===== config.mk =====
export PLATFORM = ihp-sg13g2
export DESIGN_NAME = acc_wrap_monitor
export DESIGN_NICKNAME = d
export VERILOG_FILES = /design/src/rtl/acc_wrap_monitor.sv
export SDC_FILE = /design/constraint.sdc
export NUM_CORES = 1
export LEC_CHECK = 0
export CORE_MARGIN = 25
export CORE_UTILIZATION = 38
export DETAILED_ROUTE_END_ITERATION = 8
export DONT_BUFFER_PORTS = 1
export SKIP_CTS_REPAIR_TIMING = 1
export SYNTH_ARGS = -nofsm -noshare
export SYNTH_HDL_FRONTEND = slang
export SYNTH_SLANG_ARGS = --single-unit

===== constraint.sdc =====
create_clock -name clk -period 2.76 [get_ports clk]
set_input_delay 0 -clock clk [delete_from_list [all_inputs] [get_ports clk]]
set_output_delay 0 -clock clk [all_outputs]
set_load 0.01 [all_outputs]

===== src/rtl/acc_wrap_monitor.sv =====
// Extends an 8-bit wrapping accumulator into a 16-bit running total, raises an
// alert at THRESH and captures the first crossing after arming under valid/ack.
module acc_wrap_monitor #(
    parameter logic [15:0] THRESH = 16'd1000
) (
    input  logic        clk,
    input  logic        reset,
    input  logic [7:0]  acc_reg,
    input  logic        clr,
    input  logic        arm,
    input  logic        cap_ack,
    output logic [15:0] total,
    output logic [7:0]  wrap_cnt,
    output logic        sat,
    output logic        alert,
    output logic        cap_valid,
    output logic [15:0] cap_value,
    output logic        armed
);

    typedef enum logic [1:0] {
        IDLE  = 2'd0,
        ARMED = 2'd1,
        HOLD  = 2'd2
    } state_t;

    state_t      state_q, state_d;
    logic [7:0]  prev_q, prev_d;
    logic [7:0]  wrap_cnt_q, wrap_cnt_d;
    logic        sat_q, sat_d;
    logic [15:0] total_q, total_d;
    logic        alert_q, alert_d;
    logic [15:0] cap_value_q, cap_value_d;
    logic        wrap;

    // The accumulator adds at most 15 per cycle, so any decrease is one wrap.
    always_comb begin
        wrap       = 1'b0;
        prev_d     = acc_reg;
        wrap_cnt_d = wrap_cnt_q;
        sat_d      = sat_q;
        total_d    = total_q;
        alert_d    = (total_q >= THRESH);

        if (clr) begin
            wrap_cnt_d = 8'h00;
            sat_d      = 1'b0;
            total_d    = {8'h00, acc_reg};
        end else begin
            wrap = (acc_reg < prev_q);
            if (wrap) begin
                if (wrap_cnt_q == 8'hFF) begin
                    sat_d = 1'b1;
                end else begin
                    wrap_cnt_d = wrap_cnt_q + 8'd1;
                end
            end
            total_d = sat_d ? 16'hFFFF : {wrap_cnt_d, acc_reg};
        end
    end

    // Capture compares the total being loaded this edge, not the registered one.
    always_comb begin
        state_d     = state_q;
        cap_value_d = cap_value_q;
        unique case (state_q)
            IDLE: begin
                if (arm) begin
                    state_d = ARMED;
                end
            end
            ARMED: begin
                if (total_d >= THRESH) begin
                    cap_value_d = total_d;
                    state_d     = HOLD;
                end
            end
            HOLD: begin
                if (cap_ack) begin
                    state_d = arm ? ARMED : IDLE;
                end
            end
            default: state_d = IDLE;
        endcase
    end

    always_ff @(posedge clk or negedge reset) begin
        if (!reset) begin
            state_q     <= IDLE;
            prev_q      <= 8'h00;
            wrap_cnt_q  <= 8'h00;
            sat_q       <= 1'b0;
            total_q     <= 16'h0000;
            alert_q     <= 1'b0;
            cap_value_q <= 16'h0000;
        end else begin
            state_q     <= state_d;
            prev_q      <= prev_d;
            wrap_cnt_q  <= wrap_cnt_d;
            sat_q       <= sat_d;
            total_q     <= total_d;
            alert_q     <= alert_d;
            cap_value_q <= cap_value_d;
        end
    end

    assign total     = total_q;
    assign wrap_cnt  = wrap_cnt_q;
    assign sat       = sat_q;
    assign alert     = alert_q;
    assign cap_value = cap_value_q;
    assign armed     = (state_q == ARMED);
    assign cap_valid = (state_q == HOLD);

endmodule

=== Word-level counts from Yosys, hierarchy flattened ===
Index checks and enable logic that the tools add are counted.

* Register bits after elaboration: 52
* Input port bits: 13
* Output and inout bits: 44

* $add $sub $neg: 1
* Order comparisons: 3
* Equality and inequality tests: 6
* Mux-type cells: 14
* Reductions and logical operators: 3

{| class="wikitable"
|+ Operators by type and width
! kind !! number
|-
| $ge A16 B10 Y1 const B || 2
|-
| $mux W16 || 2
|-
| $mux W8 || 3
|-
| $add A8 B1 Y8 const B || 1
|-
| $eq A8 B8 Y1 const B || 1
|-
| $lt A8 B8 Y1 || 1
|-
| $mux W2 || 3
|-
| $pmux W2 S3 || 1
|-
| $mux W1 || 5
|-
| $ne A2 B2 Y1 const B || 2
|-
| $reduce_and A3 Y1 || 1
|-
| $eq A2 B1 Y1 const B || 1
|-
| $eq A2 B2 Y1 const B || 1
|-
| $logic_not A2 Y1 || 1
|-
| $ne A2 B1 Y1 const B || 1
|-
| $reduce_and A2 Y1 || 1
|}

=== Longest topological paths before layout ===
Gate-level depths: netlist of the first run.

* Depth in word-level cells: 9
* Gate-level depth with buffers: 11

=== Least setup slack after synthesis of the first run ===
Ideal clock, no wire load.

* Kind: reg-to-reg
* Start: register wrap_cnt_q[5] (netlist: wrap_cnt[5])
* End: register cap_value_q[12] (netlist: cap_value[12])
* Library setup time: 0.122 ns
* Arrival: 1.510 ns
* Slack: 1.128 ns
* Stages on the path, launching flop included: 11
* Path buffers: 2
* Period minus slack after synthesis: 1.632 ns
* Cell sequence: dfrbpq_1 buf_1 nand4_1 inv_1 a221oi_1 or2_1 a221oi_1 a21oi_2 a21oi_2 buf_8 mux2_1

* Cells in the longest elaborated chain, start to end: 8

{| class="wikitable"
|+ RTL lines
! what !! line !! RTL
|-
| start, declared || 29 || <nowiki>logic [7:0] wrap_cnt_q, wrap_cnt_d;</nowiki>
|-
| start signal, assigned || 99 || <nowiki>wrap_cnt_q <= wrap_cnt_d;</nowiki>
|-
| parallel branches: the longest is 4 deep, another holds $add A8 B1 Y8 || - ||
|-
| $mux W16 (*) || 58 || <nowiki>total_d = sat_d ? 16'hFFFF : {wrap_cnt_d, acc_reg};</nowiki>
|-
| $mux W16 (*) || 45 || <nowiki>if (clr) begin</nowiki>
|-
| $ge A16 B10 Y1 || 73 || <nowiki>if (total_d >= THRESH) begin</nowiki>
|-
| $reduce_and A2 Y1 (no line) || - ||
|-
| end signal, assigned || 103 || <nowiki>cap_value_q <= cap_value_d;</nowiki>
|-
| end, declared || 33 || <nowiki>logic [15:0] cap_value_q, cap_value_d;</nowiki>
|}

Mark *: on every way between the ends. The select of a mux whose other input is x is not followed.
A chain may end at the register's enable or synchronous reset.

=== Worst setup path in the final report of the first run ===
* Start: register prev_q[6]
* End: register cap_value_q[1] (netlist: cap_value[1])

* Cells in the longest elaborated chain, start to end: 7

{| class="wikitable"
|+ RTL lines
! what !! line !! RTL
|-
| start, declared || 28 || <nowiki>logic [7:0] prev_q, prev_d;</nowiki>
|-
| start signal, assigned || 98 || <nowiki>prev_q <= prev_d;</nowiki>
|-
| $lt A8 B8 Y1 (*) || 50 || <nowiki>wrap = (acc_reg < prev_q);</nowiki>
|-
| $mux W1 || 51 || <nowiki>if (wrap) begin</nowiki>
|-
| $mux W1 || 45 ||
|-
| $mux W16 (*) || 58 ||
|-
| $mux W16 (*) || 45 ||
|-
| $ge A16 B10 Y1 || 73 ||
|-
| $reduce_and A2 Y1 (no line) || - ||
|}

Mark *: on every way between the ends. The rest lies on a longest branch, timed or not. The select of a mux whose other input is x is not followed.

==> impl_summary.log, run 1 <==
INFO  metric status = complete, but fails checks
INFO  metric violations = hold timing, fanout limit
INFO  metric cp.buffers_inverters = 2
INFO  metric syn2layout_area_growth = 7.645%
INFO  metric place_congestion = 0.4848
INFO  metric critical_path_class = reg -> reg
INFO  metric layout_setup_ws = 0.6024 ns
INFO  metric post_route_cells_drive_above_1_share = 0.07364
INFO  metric core_region_area = 11330 um2
INFO  metric syn_inst = 233
INFO  metric clk_path_buf_depth = 2
INFO  metric clock_sink_count = 52
INFO  metric tns = 0 ns
INFO  metric grt.total_usage = 0.04777
INFO  metric timing.critical_path.fanout_max = 8
INFO  metric synthDominantCellAreaShare = 0.5771
INFO  metric r2r-end = cap_value[1]
INFO  metric finalWorstPathRequiredPeriod = 2.158 ns
INFO  metric timing.critical_path.slowest_cell_delay = roughly 0.26 ns
INFO  metric fanout_violations = 1
INFO  metric ff2ff_path_depth = 10
INFO  metric maximum_number_of_pins_on_one_net_before_global_route_repair = 53
INFO  metric grt_pass1_vias = 1787
INFO  metric route.detailed.drc = 0
INFO  metric finalHoldViolCount = 1
INFO  metric hold_path_end = wrap_cnt[3]
INFO  metric placed_cell_area = around 4300 um2
INFO  metric p_leak = 437.4 nW
INFO  metric antenna_found_initial = 0
INFO  metric r2r_start = prev_q[6]
INFO  metric mappedNetlistArea = 4414 um2
INFO  metric setup_viol = 0
INFO  metric hold_path_startpoint = clr
INFO  metric route.detailed.wl_per_inst = 34.45 um
INFO  metric num-nets-final = 269
INFO  metric route.vias.total = 1786
INFO  metric level_count_of_the_clock_h_tree = 3
INFO  metric design.die.area = 24890 um2
INFO  metric slew_violations = 0
INFO  metric critPathRequiredTime = 2.88 ns
INFO  metric number_of_design_rule_violations_left_by_the_first_detailed_router_iteration = 131
INFO  metric antenna-diode-count = 0
INFO  metric timing.clock.skew = 0.009958 ns
INFO  metric taps = 0
INFO  metric tritoncts.num_buffers = 9
INFO  metric max_clock_freq = 463.5 MHz
INFO  metric path_common_cell = buf_1
INFO  metric place_hpwl = 6.470 mm
INFO  metric synth_seq_cells = 52
INFO  metric pre_cts_ws = between 0.6 and 0.7 ns
INFO  metric floorplan.rows = 28
INFO  metric synth.largest_area_cell = dfrbpq_1
INFO  metric yosysSeqAreaShare = 0.5771
INFO  metric port_buffers = 0
INFO  metric worst_skew_pair.late_latency = 0.24 ns
INFO  metric fin_crit_sh = 0.7817
INFO  metric cp.arrival = around 2.3 ns
INFO  metric most-common-layout-cells = dfrbpq_1, inv_1, nand2_1, dlygate4sd3_1
INFO  metric antenna_violating_nets_post_route = 0
INFO  metric drt_first_pass_iters = 4
INFO  metric ff2ff_setup_slack = roughly 0.6 ns
INFO  metric grt_first_pass_wirelength = 12.56 mm
INFO  metric setup_repair_after_global_routing_missed_its_margin = no
INFO  metric floorplan.io_pins = 57
INFO  metric post_synth_main_area_contributors = dfrbpq_1, mux2_1, nand2_1
INFO  metric min_path_type = in -> reg
INFO  metric max_slew.worst_pin.slew = 0.3526 ns
INFO  metric worst_setup_path_end_kind = flip-flop
INFO  metric hold-worst-slack = -0.0006441 ns
INFO  metric globalRouteOverflowTotal = 0
INFO  metric vias_per_cell = approximately 6.9
INFO  metric cp_slowest_cell = a221oi_1
INFO  metric syn_warnings = 1
INFO  metric design_area = between 4000 and 5000 um2
INFO  metric dominant_synthesized_flop_cell = dfrbpq_1
INFO  metric die_h = 157.8 um
INFO  metric fp.dieW = approximately 160 um
INFO  metric clk_root_buffer_cell = buf_4
INFO  metric tritoncts = built
INFO  metric cts.clk_slew.worst_paths = 0.06 ns
INFO  metric synth_fp_nets = 246
INFO  metric setup.worst_path.start_class = flip-flop
INFO  metric max_cap_viol_count = 0
INFO  metric critPathTopFamily = simple AND/OR/NAND/NOR gates
INFO  metric postRouteWirelength = 8.889 mm
INFO  metric slew_headroom = 0.8594
INFO  metric timing.critical_path.cells = nand2b_1 > a221oi_1 > nand2_2 > buf_1 > a22oi_1 > nand4_1 > and4_1 > a21oi_2 > buf_1 > mux2_2
INFO  metric final_common_cell = dfrbpq_1
INFO  metric synth_cell_types = 35
INFO  metric power.density_cell_area = 355.1 nW/um2
INFO  metric postSynthAreaPerCell = 18.95 um2
INFO  metric timing.hold.worst_path_depth = 3
INFO  metric ir_worst_vdd = 7.914 mV
INFO  metric initial_utilization = 0.3897
-- cell type report --
cell class	instances	area, um2
fill	679	6577
clock inverter	4	21.77
clock buffer	9	130.6
timing repair buffer	21	308.4
multi-input combinational	155	1640
sequential	52	2547
inverter	17	103.4
-- worst register-to-register path: cells and delay by family (launching register included) --
family | cells | stage delay [ns]
AND/OR/NAND/NOR | 4 | 0.63
AO/OA/AOI/OAI | 3 | 0.60
buffers and inverters | 2 | 0.41
multiplexers | 1 | 0.23
flip-flops | 1 | 0.18
-- stage by stage --
step,hold slack [ns],utilization,std cells,total power [W]
after floorplan,0.03223,-,233,0.001340
after global placement,0.03363,0.3832,231,0.001389
after detailed placement,0.03366,0.3832,231,0.001392
after CTS,-0.2234,0.3967,244,0.001677
after global routing,0.008108,0.4194,258,0.001753
final,-0.0006441,0.4194,258,0.001688
-- cell usage after synthesis, types with 3 or more instances --
library cell  instances
buf_4                 3
nand3_1               8
dfrbpq_1             52
and2_1                4
nor2_1               11
a221oi_1              8
nand2_1              18
nor3_1               12
mux2_1               12
nor2b_1               5
or2_1                 8
nand2b_1             11
nand4_1               5
inv_1                15
o21ai_1              12
a21o_1                5
a22oi_1               5
a21oi_1              12
-- routing by layer --
metal | track usage | up-vias | routed length (um)
Metal5 | 0 | - | 3
Metal2 | 0.1199 | 841 | 4672
Metal1 | - | 899 | -
Metal4 | 0 | 2 | 122
Metal3 | 0.07616 | 44 | 4089
-- flip-flops by register name (all words and copies together), names as in the netlist --
signal and cells:
state_q 2, prev_q 8, cap_value 16, total 16
alert 1, wrap_cnt 8, sat 1
-- cells by family (layout without fill, tap and decap cells) --
| kind of cell | count (synthesis) | after routing | share of synthesized area |
|---|---|---|---|
| simple gates | 94 | 94 | 0.1944 |
| flops | 52 | 52 | 0.5771 |
| compound gates | 44 | 44 | 0.1089 |
| buf+inv | 26 | 51 | 0.05138 |
| mux | 14 | 14 | 0.05837 |
| xor+xnor | 3 | 3 | 0.009865 |
-- power breakdown --
group	switching, W	internal [W]
logic	0.0000845	0.0000864
registers	0.0000758	0.00115
clock network	0.000165	0.000125
total	0.000325	0.00136
-- how the worst max path moves through the flow --
stage	startpoint	to	slack, ns	cells after the start
final	prev_q[6]	cap_value[1]	0.60	10
after global routing	prev_q[2]	cap_value[0]	0.38	9
after CTS	prev_q[0]	cap_value[1]	0.63	9
after detailed placement	prev_q[0]	cap_value[0]	0.64	9
after global placement	wrap_cnt[2]	cap_value[0]	0.69	9
after floorplan	wrap_cnt[5]	cap_value[12]	1.13	10
No activity file was read; power rests on OpenSTA's default activity.
==> run 2: changes to the inputs <==
- ABC_AREA: unset -> 1
- clock period: 2.76 -> 1.93 ns (I/O delays scaled with it)
==> run 2 against run 1 <==
Compared with the run above: the run ends with fanout limit unresolved; count of clock-buffer cells in the layout unchanged; first-iteration DRC count is 3.8% lower; sequential share of layout area is 0.65 points higher; via count shrank 5.3%; final cell count is 9.3% higher; flip-flop and latch count did not move; critical path type unchanged; highest routed layer is now Metal4.
==> impl_summary.log, run 2 <==
INFO  metric antenna-diode-count = 0
INFO  metric place_hpwl = 6.277 mm
INFO  metric cp.arrival = 1.92 ns
INFO  metric pre_cts_ws = -0.005144 ns
INFO  metric fanout_violations = 1
INFO  metric synth.largest_area_cell = dfrbpq_1
INFO  metric max_cap_viol_count = 0
INFO  metric clk_root_buffer_cell = buf_4
INFO  metric synth_fp_nets = 257
INFO  metric max_slew.worst_pin.slew = around 0.20 ns
INFO  metric slew_headroom = 0.9191
INFO  metric final_core_util = 0.4429
INFO  metric timing.critical_path.fanout_max = 6
INFO  metric grt_first_pass_wirelength = 12.10 mm
INFO  metric tritoncts.num_buffers = 9
INFO  metric synth_seq_cells = 52
INFO  metric final_common_cell = nand2_1
INFO  metric synth_cell_types = 24
INFO  metric grt_pass1_vias = 1653
INFO  metric power.density_cell_area = 495.1 nW/um2
INFO  metric violations = fanout limit
INFO  metric postSynthAreaPerCell = 17.16 um2
INFO  metric number_of_design_rule_violations_left_by_the_first_detailed_router_iteration = 126
INFO  metric most-common-layout-cells = nand2_1, dfrbpq_1, nand3_1, inv_1, nand2_2
INFO  metric design.die.area = roughly 24000 um2
INFO  metric num-nets-final = between 200 and 300
INFO  metric cts.clk_slew.worst_paths = about 0.05 ns
INFO  metric fp.dieW = 155.0 um
INFO  metric syn_warnings = 1
INFO  metric mappedNetlistArea = 4188 um2
INFO  metric setup_viol = 0
INFO  metric dominant_synthesized_flop_cell = dfrbpq_1
INFO  metric most_frequent_cell_after_synthesis = dfrbpq_1
INFO  metric place_congestion = between 0.5 and 0.6
INFO  metric vias_per_cell = 5.996
INFO  metric floorplan.io_pins = 57
INFO  metric antenna_violating_nets_post_route = 0
INFO  metric postRouteWirelength = 8.477 mm
INFO  metric setup_repair_after_global_routing_missed_its_margin = yes
INFO  metric syn2layout_area_growth = 12.44%
INFO  metric min_path_type = in -> reg
INFO  metric level_count_of_the_clock_h_tree = 3
INFO  metric critPathRequiredTime = 2.05 ns
INFO  metric max_clock_freq = 557.5 MHz
INFO  metric route.detailed.wl_per_inst = 30.06 um
INFO  metric port_buffers = 0
INFO  metric worst_skew_pair.late_latency = 0.25 ns
INFO  metric globalRouteOverflowTotal = 0
INFO  metric ir_worst_vdd = 10.70 mV
INFO  metric critical_path_class = reg -> reg
INFO  metric maximum_number_of_pins_on_one_net_before_global_route_repair = 53
INFO  metric timing.clock.skew = 0.006839 ns
INFO  metric antenna_found_initial = 0
INFO  metric initial_utilization = 0.3939
INFO  metric finalWorstPathRequiredPeriod = 1.794 ns
INFO  metric taps = 0
INFO  metric post_synth_most_frequent_cells = dfrbpq_1, nand2_1, nand3_1
INFO  metric grt.total_usage = 0.04782
INFO  metric route.detailed.drc = 0
INFO  metric yosysSeqAreaShare = 0.6083
INFO  metric fin_crit_sh = 0.9294
INFO  metric synthDominantCellAreaShare = 0.6083
INFO  metric setup.worst_path.start_class = flip-flop
INFO  metric layout_setup_ws = 0.1362 ns
INFO  metric drt_first_pass_iters = 4
INFO  metric fillerInstances = 624
INFO  metric clk_path_buf_depth = 2
INFO  metric finalHoldViolCount = 0
INFO  metric slew_violations = 0
INFO  metric p_leak = 398.3 nW
INFO  metric floorplan.rows = 27
INFO  metric tritoncts = built
INFO  metric post_route_cells_drive_above_1_share = 0.1844
INFO  metric route.vias.total = 1691
INFO  metric syn_inst = 244
INFO  metric clock_sink_count = 52
INFO  metric worst_setup_path_end_kind = flip-flop
INFO  metric core_region_area = about 11000 um2
INFO  metric die_h = 155.0 um
INFO  metric status = complete, but fails checks
INFO  metric post_synth_main_area_contributors = dfrbpq_1, nand2_1, nand3_1
run 2: power breakdown:
part | internal [W] | switching, W | total, W
Combinational | 0.0000897 | 0.000128 | 0.000217
Sequential | 0.00161 | 0.0000900 | 0.00170
Clock | 0.000178 | 0.000233 | 0.000412
run 2: worst paths after layout:
check                         startpoint       endpoint  slack [ns]  depth (start not counted)
max reg2reg                  wrap_cnt[1]  cap_value[15]        0.14                         14
max in group asynchronous          reset      total[12]        1.46                          2
min in group asynchronous          reset      prev_q[4]        0.43                          2
min                              cap_ack     state_q[0]        0.02                          4
min reg2reg                cap_value[12]  cap_value[12]        0.33                          2
max                          wrap_cnt[1]  cap_value[15]        0.14                         14
run 2: through the flow:
step	TNS, ns	hold WS [ns]	cell area, um2	std cells	power [W]
finish	0	0.01952	4708	282	0.002331
global route	-0.6034	0.002024	4708	282	0.002431
CTS	-0.06506	-0.2291	4340	259	0.002317
detailed placement	-0.005144	0.03348	4188	246	0.001913
global placement	0	0.03346	4188	246	0.001911
floorplan	0	0.03223	4188	244	0.001837
run 2: final cells by class:
cell class / count / area [um2] / share of cell area
clock buffers: 9 / 130.6 / 0.02775
clock inverters: 4 / 21.77 / 0.004624
inverters: 25 / 137.9 / 0.02929
multi-input cells: 162 / 1446 / 0.3071
flip-flops and latches: 52 / 2555 / 0.5426
repair buffers: 30 / 417.3 / 0.08863
run 2: cell families (layout without fill, tap and decap cells):
kind of cell           after synthesis  count (layout)  share of synthesized area
AND/OR/NAND/NOR                    151             151                     0.3163
AO/OA/AOI/OAI                       10              10                    0.02423
flip-flops                          52              52                     0.6083
buffers and inverters               30              68                    0.04766
XOR/XNOR                             1               1                   0.003466
run 2: layer usage:
| layer | vias up | share of wire | wire length, um | track usage |
|---|---|---|---|---|
| Metal1 | 894 | - | - | - |
| Metal2 | 775 | 0.52 | 4446 | 0.1154 |
| Metal3 | 22 | 0.46 | 3903 | 0.07974 |
| Metal4 | 0 | 0.015 | 127 | 0 |
| Metal5 | - | 0 | 0 | 0 |
run 2: worst max-delay path, stage by stage (launching register included):
cell and delay, ns:
dfrbpq_1 0.25, nand2_2 0.08, nor3_2 0.13, nand3_1 0.14, nor2_2 0.09, nor2b_2 0.13, nor2b_2 0.07, nand2_1 0.06
nor2b_2 0.11, nand3_1 0.12, nand3_1 0.08, buf_4 0.11, buf_2 0.11, nand3_1 0.14, nand2_2 0.06
==> run 3: changes to the inputs <==
- CELL_PAD_IN_SITES_DETAIL_PLACEMENT: unset -> 0
- CELL_PAD_IN_SITES_GLOBAL_PLACEMENT: unset -> 2
- CORE_UTILIZATION: 38 -> 36
- PLACE_DENSITY_LB_ADDON: unset -> 0.1
==> run 3 against run 2 <==
Compared with the run above: cell area rose by 4.3%; die area rose by 3.8%; critical path depth rose by 4; flip-flop and latch count did not move; via count fell by 1.8%; maximum frequency rose by 2.7%; the flow still finishes with violations (fanout limit); power rose by 0.42%; critical endpoint is now cap_value[11]; register-to-register slack improved by 0.05 ns; hold slack got worse by 0.017 ns; clock skew rose by 0.0011 ns; first-iteration DRC count fell by 32%.
==> impl_summary.log, run 3 (synthesized netlist as in run 2, its figures left out) <==
INFO  metric placed_cell_area = 4297 um2
INFO  metric status = complete, but fails checks
INFO  metric initial_utilization = 0.3696
INFO  metric cp.arrival = about 1.9 ns
INFO  metric taps = 0
INFO  metric finalWorstPathRequiredPeriod = 1.747 ns
INFO  metric grt.total_usage = 0.04667
INFO  metric violations = fanout limit
INFO  metric path_common_cell = nand2_1
INFO  metric ir_worst_vdd = 3.786 mV
INFO  metric number_of_design_rule_violations_left_by_the_first_detailed_router_iteration = 86
INFO  metric design.die.area = 24920 um2
INFO  metric design_area = between 4000 and 5000 um2
INFO  metric num-nets-final = between 300 and 400
INFO  metric grt_pass1_vias = 1714
INFO  metric slew_headroom = 0.9055
INFO  metric min_path_type = in -> reg
INFO  metric die_h = between 150 and 200 um
INFO  metric level_count_of_the_clock_h_tree = 3
INFO  metric antenna_violating_nets_post_route = 0
INFO  metric timing.clock.skew = 0.007904 ns
INFO  metric tritoncts.num_buffers = 9
INFO  metric postRouteWirelength = 8.544 mm
INFO  metric r2r-end = cap_value[11]
INFO  metric slew_violations = 0
INFO  metric route.detailed.drc = 0
INFO  metric setup_viol = 0
INFO  metric tritoncts = built
INFO  metric setup_repair_after_global_routing_missed_its_margin = yes
INFO  metric globalRouteOverflowTotal = 0
INFO  metric timing.critical_path.cells = inv_1 > nand2_1 > nand2_1 > nand3_1 > nand2_1 > nand2_1 > nand2_1 > nand2_2 > buf_8 > nand3_1 > inv_1 > nor2_1 > nand2_1 > dlygate4sd3_1 > buf_1 > nand2_1 > nand3_1 > nand2_2
INFO  metric critical_path_class = reg -> reg
INFO  metric fanout_violations = 1
INFO  metric port_buffers = 0
INFO  metric layout_setup_ws = 0.1827 ns
INFO  metric max_slew.worst_pin.slew = around 0.24 ns
INFO  metric route.vias.total = between 1500 and 2000
INFO  metric max_clock_freq = 572.3 MHz
INFO  metric most-common-layout-cells = dfrbpq_1, nand2_1, nand3_1, inv_1, nand2_2
INFO  metric drt_first_pass_iters = 4
INFO  metric ff2ff_path_depth = 18
INFO  metric core_region_area = approximately 11000 um2
INFO  metric fillerInstances = roughly 720
INFO  metric grt_first_pass_wirelength = 12.21 mm
INFO  metric cts.clk_slew.worst_paths = approximately 0.05 ns
INFO  metric startpoint = prev_q[1]
INFO  metric critPathRequiredTime = between 2 and 2.5 ns
INFO  metric instances_no_fill = 300
INFO  metric worst_setup_path_end_kind = flip-flop
INFO  metric antenna_found_initial = 0
INFO  metric clk_root_buffer_cell = buf_4
INFO  metric setup.worst_path.start_class = flip-flop
INFO  metric route.detailed.wl_per_inst = roughly 28 um
INFO  metric antenna-diode-count = 0
INFO  metric clk_path_buf_depth = 2
INFO  metric final_common_cell = dfrbpq_1
INFO  metric place_hpwl = 6.498 mm
INFO  metric tns = 0 ns
INFO  metric floorplan.io_pins = 57
INFO  metric p_leak = 420.4 nW
INFO  metric timing.critical_path.fanout_max = 6
INFO  metric maximum_number_of_pins_on_one_net_before_global_route_repair = 53
INFO  metric worst_skew_pair.late_latency = 0.24 ns
INFO  metric power.density_cell_area = 476.8 nW/um2
INFO  metric vias_per_cell = 5.537
INFO  metric place_congestion = 0.5072
INFO  metric cp-endpoint = cap_value[11]
INFO  metric final-seq-area = 2547 um2
INFO  metric multiInputGateArea = 1455 um2
INFO  metric syn2layout_area_growth = 17.24%
INFO  metric max_cap_viol_count = 0
INFO  metric r2r_start = prev_q[1]
INFO  metric fin_crit_sh = 0.9054
INFO  metric cp_slowest_cell = dlygate4sd3_1
INFO  metric post_route_cells_drive_above_1_share = 0.1733
INFO  metric timing.critical_path.slowest_cell_delay = 0.38 ns
INFO  metric pre_cts_ws = roughly 0.12 ns
INFO  metric ff2ff_setup_slack = 0.18 ns
INFO  metric dpl.cell_count = 259
INFO  metric finalHoldViolCount = 0
INFO  metric floorplan.rows = 28
INFO  metric clock_sink_count = 52
INFO  metric fp.dieW = 157.9 um
## run 3: cell count changes in the layout (fill, tap and decap cells not counted), moves of 2 or more
cell / before / now
buf_1: 9 / 22
buf_8: 0 / 3
dfrbpq_1: 48 / 52
dfrbpq_2: 4 / 0
dlygate4sd3_1: 15 / 18
nor2_1: 17 / 15
nor2_2: 3 / 5
## run 3: how the worst min path moves through the flow
stage / startpoint / endpoint / depth (start not counted)
finish: clr / wrap_cnt[0] / 3
floorplan: acc_reg[0] / prev_q[0] / 0
detailed placement: acc_reg[0] / prev_q[0] / 0
global route: clr / wrap_cnt[7] / 3
global placement: acc_reg[0] / prev_q[0] / 0
CTS: acc_reg[7] / prev_q[7] / 0
## run 3: critical path: cells and delay by family, from the launching register on
family | cells | cell delay, ns
and+or+nand+nor | 13 | 0.81
buffers and inverters | 5 | 0.67
DFF | 1 | 0.17
## run 3: area by class of cell
class / count / share of cell area
Multi-Input combinational cell: 162 / 0.2964
Inverter: 25 / 0.02809
Clock inverter: 4 / 0.004435
Sequential cell: 52 / 0.5188
Timing Repair Buffer: 48 / 0.1256
Clock buffer: 9 / 0.02661
## run 3: stage by stage
| stage | hold WS [ns] | utilization | power (W) |
|---|---|---|---|
| after CTS | -0.2281 | 0.3927 | 0.002328 |
| after floorplan | 0.03223 | - | 0.001837 |
| final | 0.002663 | 0.4334 | 0.002341 |
| after global routing | 0.0001286 | 0.4334 | 0.002448 |
| after global placement | 0.03296 | 0.3792 | 0.001910 |
| after detailed placement | 0.03301 | 0.3792 | 0.001911 |
## run 3: layer usage
| metal | wire (um) | vias up | GRT usage |
|---|---|---|---|
| Metal1 | - | 931 | - |
| Metal2 | 4764 | 724 | 0.1177 |
| Metal3 | 3741 | 6 | 0.07401 |
| Metal4 | 38 | 0 | 0 |
| Metal5 | 0 | - | 0 |
## run 3: where the power goes
part           internal, W  total, W  switching, W
clock network     0.000178  0.000415      0.000236
registers          0.00161   0.00169     0.0000821
logic             0.000103  0.000234      0.000130
